$ cat config.mk
export PLATFORM = asap7
export DESIGN_NAME = shift_cmd_pipe
export DESIGN_NICKNAME = d
export VERILOG_FILES = /design/src/rtl/shift_pkg.sv /design/src/rtl/shift_left_right.sv /design/src/rtl/shift_cmd_pipe.sv
export SDC_FILE = /design/constraint.sdc
export NUM_CORES = 1
export LEC_CHECK = 0
export BUFFER_PORTS_ARGS = -buffer_cell BUFx4_ASAP7_75t_R
export CAP_MARGIN = 20
export CORE_MARGIN = 0.5
export CORE_UTILIZATION = 60
export CORNER = BC
export DETAILED_ROUTE_END_ITERATION = 7
export PLACE_DENSITY = 0.81
export SYNTH_ARGS = -nofsm -noshare
export SYNTH_HDL_FRONTEND = slang
export SYNTH_SLANG_ARGS = --single-unit
$ cat constraint.sdc
# times in ps, capacitances in fF
create_clock -name clk -period 230 [get_ports clk]
set_input_delay 11.5 -clock clk [delete_from_list [all_inputs] [get_ports clk]]
set_output_delay 11.5 -clock clk [all_outputs]
set_load 0.5 [all_outputs]
$ cat src/rtl/shift_pkg.sv
// Shared constants for the shift command pipe: direction encodings, field widths and
// the bit layout of a queued command word {data, dir, num}.
package shift_pkg;

  localparam logic DIR_LEFT  = 1'b0;
  localparam logic DIR_RIGHT = 1'b1;

  localparam int unsigned SHIFT_W = 4;
  localparam int unsigned NUM_W   = 2;
  localparam int unsigned CMD_W   = SHIFT_W + 1 + NUM_W;

  localparam int unsigned CMD_NUM_LSB  = 0;
  localparam int unsigned CMD_DIR_BIT  = NUM_W;
  localparam int unsigned CMD_DATA_LSB = NUM_W + 1;

  function automatic logic [CMD_W-1:0] pack_cmd(input logic [SHIFT_W-1:0] data,
                                                 input logic              dir,
                                                 input logic [NUM_W-1:0]   num);
    return {data, dir, num};
  endfunction

endpackage

$ cat src/rtl/shift_left_right.sv
// 4-bit combinational logical barrel shifter, zero-fill in both directions.
module shift_left_right
  import shift_pkg::*;
(
  input  logic [SHIFT_W-1:0] in,
  input  logic               dir,
  input  logic [NUM_W-1:0]   num,
  output logic [SHIFT_W-1:0] out
);

  assign out = (dir == DIR_RIGHT) ? (in >> num) : (in << num);

endmodule

$ cat src/rtl/shift_cmd_pipe.sv
// Command FIFO in front of shift_left_right with a registered valid/ready result stage.
// Optional completed-result counter port ops_cnt when SHIFT_OPS_CNT_EN is defined.
module shift_cmd_pipe
  import shift_pkg::*;
#(
  parameter int unsigned WIDTH = SHIFT_W,
  parameter int unsigned DEPTH = 4
) (
  input  logic             clk,
  input  logic             rst_n,
  input  logic             in_valid,
  output logic             in_ready,
  input  logic [WIDTH-1:0] in_data,
  input  logic             in_dir,
  input  logic [NUM_W-1:0] in_num,
  output logic             out_valid,
  input  logic             out_ready,
  output logic [WIDTH-1:0] out_data
`ifdef SHIFT_OPS_CNT_EN
  ,
  output logic [7:0]       ops_cnt
`endif
);

  localparam int unsigned PtrW = $clog2(DEPTH);
  localparam int unsigned CntW = PtrW + 1;

  logic [CMD_W-1:0]   mem_q [DEPTH];
  logic [PtrW-1:0]    wr_ptr_q, wr_ptr_d;
  logic [PtrW-1:0]    rd_ptr_q, rd_ptr_d;
  logic [CntW-1:0]    count_q, count_d;
  logic               out_valid_q, out_valid_d;
  logic [WIDTH-1:0]   out_data_q, out_data_d;
  logic               push, issue;
  logic [CMD_W-1:0]   head;
  logic [SHIFT_W-1:0] shift_res;

  // in_ready depends only on registered occupancy, never on out_ready.
  assign in_ready = (count_q != CntW'(DEPTH));
  assign push     = in_valid && in_ready;
  assign issue    = (count_q != '0) && (!out_valid_q || out_ready);
  assign head     = mem_q[rd_ptr_q];

  shift_left_right u_shift (
    .in  (head[CMD_DATA_LSB +: SHIFT_W]),
    .dir (head[CMD_DIR_BIT]),
    .num (head[CMD_NUM_LSB +: NUM_W]),
    .out (shift_res)
  );

  always_comb begin
    wr_ptr_d    = wr_ptr_q;
    rd_ptr_d    = rd_ptr_q;
    count_d     = count_q;
    out_valid_d = out_valid_q;
    out_data_d  = out_data_q;
    if (push) wr_ptr_d = wr_ptr_q + PtrW'(1);
    if (issue) rd_ptr_d = rd_ptr_q + PtrW'(1);
    if (push && !issue) begin
      count_d = count_q + CntW'(1);
    end else if (!push && issue) begin
      count_d = count_q - CntW'(1);
    end
    if (issue) begin
      out_valid_d = 1'b1;
      out_data_d  = shift_res;
    end else if (out_ready) begin
      out_valid_d = 1'b0;
    end
  end

  always_ff @(posedge clk) begin
    if (!rst_n) begin
      wr_ptr_q    <= '0;
      rd_ptr_q    <= '0;
      count_q     <= '0;
      out_valid_q <= 1'b0;
      out_data_q  <= '0;
    end else begin
      wr_ptr_q    <= wr_ptr_d;
      rd_ptr_q    <= rd_ptr_d;
      count_q     <= count_d;
      out_valid_q <= out_valid_d;
      out_data_q  <= out_data_d;
    end
  end

  // Storage is not reset; only pointers and count define which entries are live.
  always_ff @(posedge clk) begin
    if (push) mem_q[wr_ptr_q] <= pack_cmd(in_data, in_dir, in_num);
  end

  assign out_valid = out_valid_q;
  assign out_data  = out_data_q;

`ifdef SHIFT_OPS_CNT_EN
  logic [7:0] ops_cnt_q, ops_cnt_d;

  assign ops_cnt_d = (out_valid_q && out_ready) ? ops_cnt_q + 8'd1 : ops_cnt_q;

  always_ff @(posedge clk) begin
    if (!rst_n) ops_cnt_q <= '0;
    else        ops_cnt_q <= ops_cnt_d;
  end

  assign ops_cnt = ops_cnt_q;
`endif

endmodule
==> impl_metrics.json, run 1 <==
{
  "endpoint_kind": "flip-flop",
  "setup_viol": 0,
  "grt_max_degree": 15,
  "slew_headroom_pct": 87.0,
  "fin_crit_sh_pct": 90.3,
  "cts.path.max_buffers": 2,
  "root_buffer": "BUFx2",
  "io-pin-count": 17,
  "final_cell_mix": "DFFHQNx1 (42), NOR2x1 (35), AO21x1 (34), INVx1 (23), OA211x2 (17)",
  "grt_pass1_vias": 1843,
  "initial_core_util_pct": 61.4,
  "critPathMaxFanout": 11,
  "ir_drop_v": 0.00699,
  "grt_pass1_wl_microns": 767,
  "worst_slack_ps": 22.3,
  "portBuffers": 16,
  "first_pass_iters": 4,
  "postCtsSetupRepairBufs": 0,
  "antenna_cells": 0,
  "pre_cts_slack_ps": 22.0,
  "rsz0062_at_grt": "false",
  "drc": 0,
  "holdCritPathClass": "input pin to flip-flop",
  "dr_total_vias": 2011,
  "status": "completed",
  "syn-cell-area_sq_um": 30.5,
  "area_delta_synth_final_pct": 12.5,
  "ys_ff_latch": 42,
  "fin_hold_ws_ps": 2.31,
  "finish.utilization_pct": 69.1,
  "die_w_microns": 8.13,
  "netlist_instances": 238,
  "worstSetupPathType": "flip-flop to flip-flop",
  "drv_cap": 0,
  "min_period_ps": 208,
  "critPathRequiredTime_ps": 262,
  "cts_tree": "done",
  "dpl.hpwl_microns": 331,
  "ant_nets": 0,
  "hold_viol": 0,
  "core_sq_um": 49.7,
  "fin_nets": 276,
  "htree_num_levels": 2,
  "cp.arrival_ps": 239,
  "drv_slew": 0,
  "place_area_sq_um": 33.2,
  "clock-skew-final_ps": 2.96,
  "tightestPinTransition_ps": 41.7,
  "powerDensity_mw_per_mm2": 39400,
  "yosysWarnings": 1,
  "synth_largest_area_cell": "DFFHQNx1",
  "layout_commonest_cell": "DFFHQNx1",
  "ys_seq_area_share_pct": 40.2,
  "numCtsBuffers": 5,
  "synth_top_area_share_pct": 40.2,
  "reg2reg_slack_ps": 22,
  "gp_congestion": 0.546,
  "crit_path_start_kind": "flip-flop",
  "clk_pin_slew_ps": 27,
  "fin_tns_setup_ps": 0,
  "die_area_sq_um": 66.1,
  "fmax_mhz": 4810,
  "wire_per_inst_microns": 1.39,
  "cts_resized": 0,
  "p_leak_nw": 20.9,
  "synth_area_leaders": "DFFHQNx1 (40%), NOR2x1 (10%), AO21x1 (9.8%), OA211x2 (6.5%), NAND2x1 (4.3%)",
  "synth.avg_cell_area_sq_um": 0.128,
  "clock-sinks": 42,
  "die_y_microns": 8.13,
  "wirelength_microns": 442,
  "clk_latency_ps": 39,
  "drt_iter0_drc": 31,
  "final_layout_size_suffix_gt1_share_pct": 34.3,
  "track_usage_pct": 8.95,
  "design_area_sq_um": 34.3,
  "overflow": 0,
  "row_count": 26,
  "ys_types": 27,
  "vias_per_cell": 6.34,
  "syn_nets": 249
}
-- synth_stat cells --
library cell and count:
DFFHQNx1 42, OR2x2 4, XNOR2x2 3, NAND2x1 15, AO222x2 1, OR3x1 4
AOI21x1 1, AO221x1 1, XOR2x2 2, AND3x1 11, BUFx6f 1, NOR2x1 35
INVx1 23, AO21x1 34, AND2x2 11, AO211x2 3, BUFx2 7, BUFx3 3
OA211x2 17, OR4x1 4, BUFx12f 1, OA21x2 8, AOI211x1 2, OAI21x1 2
OA22x2 1, INVx2 1, NAND2x2 1
-- cells by family after synthesis --
group	after synthesis	synth area share [%]
simple gates	85	24.8
compound gates	70	25.1
flops	42	40.2
buf+inv	36	7.36
xor+xnor	5	2.63
-- worst max-delay path, cell delays in order, from the launching register on --
cell and delay (ps):
DFFHQNx1 52, BUFx3 27, NAND2x1 7, OA211x2 29, NOR2x1 23, OA21x2 22
AO221x1 20, OA211x2 19
-- path summary, 6_finish.rpt --
path                       startpoint                        to  cells past startpoint
min                        in_data[0]     mem_q[3][3]$_DFFE_PP_                      3
max                         flip-flop  out_data[1]$_SDFFE_PN0P_                      7
min reg2reg  rd_ptr_q[1]$_SDFFE_PN0P_                 flip-flop                      2
max reg2reg                 flip-flop  out_data[1]$_SDFFE_PN0P_                      7
-- state kept, by name (all words and copies together), names as in the netlist, named ones only --
| register | count |
|---|---|
| mem_q | 28 |
| out_data | 4 |
| count_q | 3 |
| rd_ptr_q | 2 |
| wr_ptr_q | 2 |
| out_valid | 1 |
-- metrics by stage --
| step | total power [mW] | cells |
|---|---|---|
| after CTS | 1.35 | 317 |
| after global routing | 1.39 | 317 |
| after floorplan | 1.15 | 238 |
| after global placement | 1.22 | 302 |
| final | 1.35 | 317 |
| after detailed placement | 1.23 | 302 |
-- layer usage --
metal,track usage (%),share of wire (%),up-vias,wire (microns)
M2,20.8,43,1063,188
M4,2.76,6.1,16,27
M6,0,0,0,0
M5,2.10,2.0,0,9
M3,17.7,49,81,217
M1,-,-,851,-
M7,0,0,-,0
-- repair_timing --
action	CTS	global route
endpoints found under the setup margin	0	0
hold buffers	8	0
endpoints found under the hold margin	38	0
-- final cells by class --
cell class              count  area, sq um
flip-flops and latches     42         12.2
well taps                  52         1.52
clock inverters             1       0.0729
repair buffers             32         2.92
fillers                   268         15.4
multi-input cells         160         16.0
inverters                  24         1.06
clock buffers               6        0.481
-- power by group --
part	internal [mW]	total [mW]	switching (mW)
logic	0.386	0.671	0.285
clock network	0.0424	0.129	0.0869
registers	0.461	0.550	0.0891
total	0.889	1.35	0.461
Note: power is estimated with default switching activity, not from simulation.
==> inputs of run 2 (changes only) <==
--- a/config.mk
+++ b/config.mk
@@ -8,10 +8,10 @@
 export BUFFER_PORTS_ARGS = -buffer_cell BUFx4_ASAP7_75t_R
 export CAP_MARGIN = 20
 export CORE_MARGIN = 0.5
-export CORE_UTILIZATION = 60
+export CORE_UTILIZATION = 64
 export CORNER = BC
 export DETAILED_ROUTE_END_ITERATION = 7
-export PLACE_DENSITY = 0.81
+export PLACE_DENSITY = 0.86
 export SYNTH_ARGS = -nofsm -noshare
 export SYNTH_HDL_FRONTEND = slang
 export SYNTH_SLANG_ARGS = --single-unit
==> constraint.sdc (replaced) <==
# times in ps, capacitances in fF
create_clock -name clk -period 247 [get_ports clk]
set_input_delay 12.35 -clock clk [delete_from_list [all_inputs] [get_ports clk]]
set_output_delay 12.35 -clock clk [all_outputs]
set_load 0.5 [all_outputs]
==> impl_metrics.json, run 2 (synthesis results as in run 1) <==
{
  "fin_nets": 276,
  "dpl.hpwl_microns": 316,
  "wirelength_microns": 433,
  "clock-sinks": 42,
  "top_usage_layer": "M2",
  "cp_slowest_cell": "DFFHQNx1",
  "row_count": 25,
  "r2r_end": "out_data[1]$_SDFFE_PN0P_",
  "fin_tns_setup_ps": 0,
  "critPathRequiredTime_ps": 279,
  "hold_viol": 0,
  "worst_slack_ps": 40.6,
  "crit_path_start_kind": "flip-flop",
  "drv_cap": 0,
  "status": "completed",
  "overflow": 0,
  "die_area_sq_um": 62.4,
  "cp_top_family": "compound AO/OA/AOI/OAI gates",
  "core_sq_um": 46.3,
  "m3_usage_pct": 19.1,
  "holdCritPathClass": "input pin to flip-flop",
  "die_y_microns": 7.90,
  "ant_nets": 0,
  "grtUsagem4_pct": 2.99,
  "cts_tree": "done",
  "final_cell_mix": "DFFHQNx1 (42), NOR2x1 (35), AO21x1 (34), INVx1 (23), BUFx2 (18)",
  "path_buf_inv": 1,
  "holdBufCountCts": 8,
  "rsz0062_at_grt": "false",
  "powerDensity_mw_per_mm2": 38800,
  "place_area_sq_um": 32.7,
  "htree_num_levels": 2,
  "reg2reg_slack_ps": 41,
  "drt_iter0_drc": 36,
  "first_pass_iters": 3,
  "antenna_cells": 0,
  "layout_commonest_cell": "DFFHQNx1",
  "setup_viol": 0,
  "area_delta_synth_final_pct": 14.3,
  "design_area_sq_um": 34.8,
  "cp.arrival_ps": 239,
  "postCtsSetupRepairBufs": 0,
  "endpoint_kind": "flip-flop",
  "grt_max_degree": 16,
  "fillers": 236,
  "numCtsBuffers": 5,
  "root_buffer": "BUFx2",
  "grt_pass1_wl_microns": 723,
  "initial_core_util_pct": 65.9,
  "fin_crit_sh_pct": 83.6,
  "die_w_microns": 7.90,
  "slew_headroom_pct": 68.8,
  "clock-skew-final_ps": 3.61,
  "cp.depth": 6,
  "critPathMaxFanout": 9,
  "worstSetupPathType": "flip-flop to flip-flop",
  "min_period_ps": 206,
  "vias_per_cell": 6.26,
  "dr_total_vias": 1973,
  "track_usage_pct": 9.60,
  "tightestPinTransition_ps": 99.7,
  "io-pin-count": 17,
  "critPathMaxStageDelay_ps": 61,
  "p_leak_nw": 21.4,
  "top_register": "mem_q",
  "fmax_mhz": 4840,
  "hold_path_startpoint": "in_num[1]",
  "drv_slew": 0,
  "gp_congestion": 0.516,
  "cts.path.max_buffers": 2,
  "clk_latency_ps": 40,
  "path_cells": "INVx2 -> OA211x2 -> NOR2x1 -> OA21x2 -> AO221x1 -> OA211x2",
  "portBuffers": 16,
  "wire_per_inst_microns": 1.37,
  "final_layout_size_suffix_gt1_share_pct": 34.3,
  "m2_usage_pct": 22.1,
  "grt_pass1_vias": 1810,
  "clk_pin_slew_ps": 28,
  "cp-endpoint": "out_data[1]$_SDFFE_PN0P_",
  "ir_drop_v": 0.00748,
  "drc": 0,
  "largest_reg_flops": 28,
  "reg2reg_depth": 6,
  "cts_resized": 0,
  "cpMostUsedCell": "OA211x2",
  "pre_cts_slack_ps": 39.9
}
[run 2: area by class of cell]
type	count	area [sq um]	area share (%)
flip-flops and latches	42	12.2	35.1
clock buffers	7	1.24	3.56
inverters	24	1.06	3.05
multi-input cells	160	16.0	45.9
well taps	50	1.46	4.18
repair buffers	32	2.84	8.16
[run 2: layer usage]
layer | wire length, microns | part of all wire [%]
M2 | 185 | 43
M3 | 209 | 48
M4 | 29 | 6.7
M5 | 9 | 2.1
M6 | 0 | 0
M7 | 0 | 0
[run 2: how the worst min path moves through the flow]
stage	depth (start not counted)	slack, ps	endpoint
2_1_floorplan	1	16	mem_q[1][0]$_DFFE_PP_
3_3_place_gp	2	35	mem_q[1][2]$_DFFE_PP_
3_5_place_dp	2	35	mem_q[2][6]$_DFFE_PP_
4_1_cts	3	1	mem_q[2][3]$_DFFE_PP_
5_1_grt	3	0.3	mem_q[3][1]$_DFFE_PP_
6_report	3	2	mem_q[3][1]$_DFFE_PP_
[run 2: where the power goes]
| part | internal (mW) | switching, mW | leakage [nW] | total, mW |
|---|---|---|---|---|
| combinational | 0.355 | 0.260 | 13.8 | 0.615 |
| sequential | 0.429 | 0.0856 | 6.55 | 0.515 |
| clock | 0.135 | 0.0871 | 1.13 | 0.222 |
| total | 0.919 | 0.433 | 21.4 | 1.35 |
[run 2: through the flow]
step,hold WS [ps],cells,util (%),power (mW)
global route,0.294,315,75.3,1.39
global placement,35.3,295,70.6,1.13
finish,2.46,315,75.3,1.35
floorplan,15.9,238,-,1.07
detailed placement,35.4,295,70.6,1.13
CTS,1.22,310,74.5,1.35
[run 2: worst reg2reg max path, delay by kind of cell, from the launching register on]
kind | cells | stage delay [ps]
and+or+nand+nor | 1 | 23
AOI/OAI and AO/OA | 4 | 96
DFF | 1 | 61
buffers and inverters | 1 | 19
==> inputs of run 3 (changes only) <==
--- a/config.mk
+++ b/config.mk
@@ -5,13 +5,14 @@
 export SDC_FILE = /design/constraint.sdc
 export NUM_CORES = 1
 export LEC_CHECK = 0
+export ABC_AREA = 1
 export BUFFER_PORTS_ARGS = -buffer_cell BUFx4_ASAP7_75t_R
 export CAP_MARGIN = 20
 export CORE_MARGIN = 0.5
-export CORE_UTILIZATION = 64
+export CORE_UTILIZATION = 54
 export CORNER = BC
 export DETAILED_ROUTE_END_ITERATION = 7
-export PLACE_DENSITY = 0.86
+export PLACE_DENSITY = 0.77
 export SYNTH_ARGS = -nofsm -noshare
 export SYNTH_HDL_FRONTEND = slang
 export SYNTH_SLANG_ARGS = --single-unit
==> constraint.sdc (replaced) <==
# times in ps, capacitances in fF
create_clock -name clk -period 173 [get_ports clk]
set_input_delay 8.65 -clock clk [delete_from_list [all_inputs] [get_ports clk]]
set_output_delay 8.65 -clock clk [all_outputs]
set_load 0.5 [all_outputs]
==> impl_metrics.json, run 3 <==
{
  "grt_pass1_vias": 1978,
  "hold_viol": 0,
  "powerDensity_mw_per_mm2": 50600,
  "drc": 0,
  "clk_latency_ps": 42,
  "ir_drop_v": 0.0101,
  "setup_viol": 18,
  "r2r_end": "out_data[0]$_SDFFE_PN0P_",
  "fmax_mhz": 5560,
  "crit_path_start_kind": "flip-flop",
  "drv_slew": 0,
  "antenna_cells": 0,
  "clk_pin_slew_ps": 33,
  "ys_async_sr_fraction_pct": 0,
  "cts.path.max_buffers": 2,
  "final_layout_size_suffix_gt1_share_pct": 40.4,
  "ys_types": 21,
  "io-pin-count": 17,
  "layout_commonest_cell": "NAND2x1",
  "synthFlopType": "DFFHQNx1",
  "violations": "negative setup slack",
  "cp.arrival_ps": 212,
  "ant_nets": 0,
  "cp_top_family": "flip-flops",
  "synth_top_area_share_pct": 38.1,
  "final_cell_mix": "NAND2x1 (40), DFFHQNx1 (39), NOR2x1 (35), OA21x2 (28), BUFx3 (23)",
  "fin_crit_sh_pct": 104,
  "p_leak_nw": 24.6,
  "drt_iter0_drc": 23,
  "hold_depth": 5,
  "fin_nets": 324,
  "worstSetupPathType": "flip-flop to flip-flop",
  "path_cells": "BUFx3 -> OAI21x1 -> NOR2x1 -> NOR2x2 -> INVx2 -> NAND2x1 -> AOI21x1 -> OAI21x1 -> AOI21x1",
  "largest_reg_flops": 28,
  "dr_total_vias": 2181,
  "critPathMaxFanout": 6,
  "numCtsBuffers": 5,
  "portBuffers": 16,
  "gp_congestion": 0.533,
  "ys_seq_area_share_pct": 38.1,
  "design_area_sq_um": 39.2,
  "holdCritPathClass": "input pin to flip-flop",
  "clock-sinks": 42,
  "row_count": 28,
  "ys_top_cells_by_count": "DFFHQNx1 (42), NAND2x1 (40), NOR2x1 (36), OA21x2 (28), INVx1 (23)",
  "grt_max_degree": 15,
  "yosysWarnings": 1,
  "worst_slack_ps": -6.73,
  "vias_per_cell": 5.89,
  "yosysMostFrequentCell": "DFFHQNx1",
  "reg2reg_depth": 9,
  "finish.utilization_pct": 67.6,
  "place_area_sq_um": 36.3,
  "syn-cell-area_sq_um": 32.2,
  "die_area_sq_um": 76.0,
  "clock-skew-final_ps": 4.25,
  "cp-endpoint": "out_data[0]$_SDFFE_PN0P_",
  "rsz0062_at_grt": "true",
  "cp.depth": 9,
  "die_y_microns": 8.72,
  "synth.avg_cell_area_sq_um": 0.128,
  "slew_headroom_pct": 80.9,
  "synth_area_leaders": "DFFHQNx1 (38%), NAND2x1 (11%), NOR2x1 (9.8%), OA21x2 (8.9%), AOI21x1 (6.9%)",
  "grt_pass1_wl_microns": 875,
  "wire_per_inst_microns": 1.46,
  "netlist_instances": 252,
  "critPathMaxStageDelay_ps": 55,
  "wirelength_microns": 541,
  "min_period_ps": 180,
  "core_sq_um": 58.0,
  "top_register": "mem_q",
  "synth_largest_area_cell": "DFFHQNx1",
  "path_buf_inv": 2,
  "cp_slowest_cell": "DFFHQNx2",
  "die_w_microns": 8.72,
  "ys_ff_latch": 42,
  "critPathRequiredTime_ps": 205,
  "cts_tree": "done",
  "track_usage_pct": 9.05,
  "overflow": 0,
  "endpoint_kind": "flip-flop",
  "first_pass_iters": 3,
  "initial_core_util_pct": 55.5,
  "area_delta_synth_final_pct": 21.7,
  "syn_nets": 263,
  "drv_cap": 0,
  "reg2reg_slack_ps": -7,
  "status": "finished with violations",
  "tightestPinTransition_ps": 61.0,
  "htree_num_levels": 2,
  "dpl.hpwl_microns": 354,
  "root_buffer": "BUFx2"
}
-- run 3: changes by cell type after synthesis, sizes merged, moves of 4 or more --
cell and change:
AND2 -6, AND3 -8, AO21 -20, AOI21 +18, INV +5, NAND2 +31, NOR2 +5, OA21 +20
OA211 -17, OAI21 +12, OR2 -4, OR3 -4
-- run 3: how the worst min path moves through the flow --
stage | from | endpoint
finish | out_ready | out_valid$_SDFFE_PN0P_
global route | out_ready | out_valid$_SDFFE_PN0P_
CTS | out_ready | out_valid$_SDFFE_PN0P_
detailed placement | rst_n | wr_ptr_q[0]$_SDFFE_PN0P_
global placement | rst_n | wr_ptr_q[0]$_SDFFE_PN0P_
floorplan | rst_n | wr_ptr_q[0]$_SDFFE_PN0P_
-- run 3: cells by family (layout without fill, tap and decap cells) --
logic type | after synthesis | after routing | share of synthesized area, %
AOI/OAI and AO/OA | 76 | 76 | 25.1
DFF | 42 | 42 | 38.1
and+or+nand+nor | 96 | 100 | 28.2
buffers and inverters | 38 | 96 | 8.65
-- run 3: metrics by stage --
stage / std cells / setup TNS, ps / total power [mW] / hold slack (ps) / worst slack, ps
4_1_cts: 367 / -55.0 / 1.97 / 3.60 / -6.86
6_report: 370 / -57.4 / 1.98 / 4.88 / -6.73
3_5_place_dp: 338 / -42.4 / 1.77 / 30.1 / -9.16
5_1_grt: 370 / -254 / 2.05 / 3.80 / -14.8
3_3_place_gp: 338 / -33.9 / 1.76 / 29.7 / -7.83
2_1_floorplan: 252 / -234 / 1.59 / 8.88 / -11.6
-- run 3: final cells by class --
cell class	instances	area (sq um)
Clock inverter	3	0.248
Sequential cell	42	12.3
Timing Repair Buffer	59	5.32
Clock buffer	5	0.365
Multi-Input combinational cell	176	17.8
Fill cell	336	18.8
Tap cell	56	1.63
Inverter	29	1.52
-- run 3: metal layers --
layer  track usage, %  vias up  wire, microns
M7                  0        -              0
M1                  -      925              -
M2               21.9     1157            217
M4               2.47       15             39
M6                  0        0              0
M5               2.08        0             10
M3               17.6       84            273
-- run 3: repair_timing --
| action | CTS | global route |
|---|---|---|
| gates resized for setup | 4 | 5 |
| gates cloned | 2 | 2 |
| setup endpoints to repair | 11 | 34 |
| setup buffers | 2 | 1 |
| hold buffers | 17 | 0 |
| hold endpoints to repair | 29 | 0 |
| pin swaps | 5 | 7 |
-- run 3: power by group --
part	switching [mW]	internal, mW	total [mW]
Sequential	0.0922	0.564	0.656
Combinational	0.630	0.509	1.14
Clock	0.136	0.0517	0.188
-- run 3: worst register-to-register path: cells and delay by family (launching register included) --
family          cells  stage delay [ps]
buf+inv             2               33
simple gates        3               42
flops               1               55
compound gates      4               42
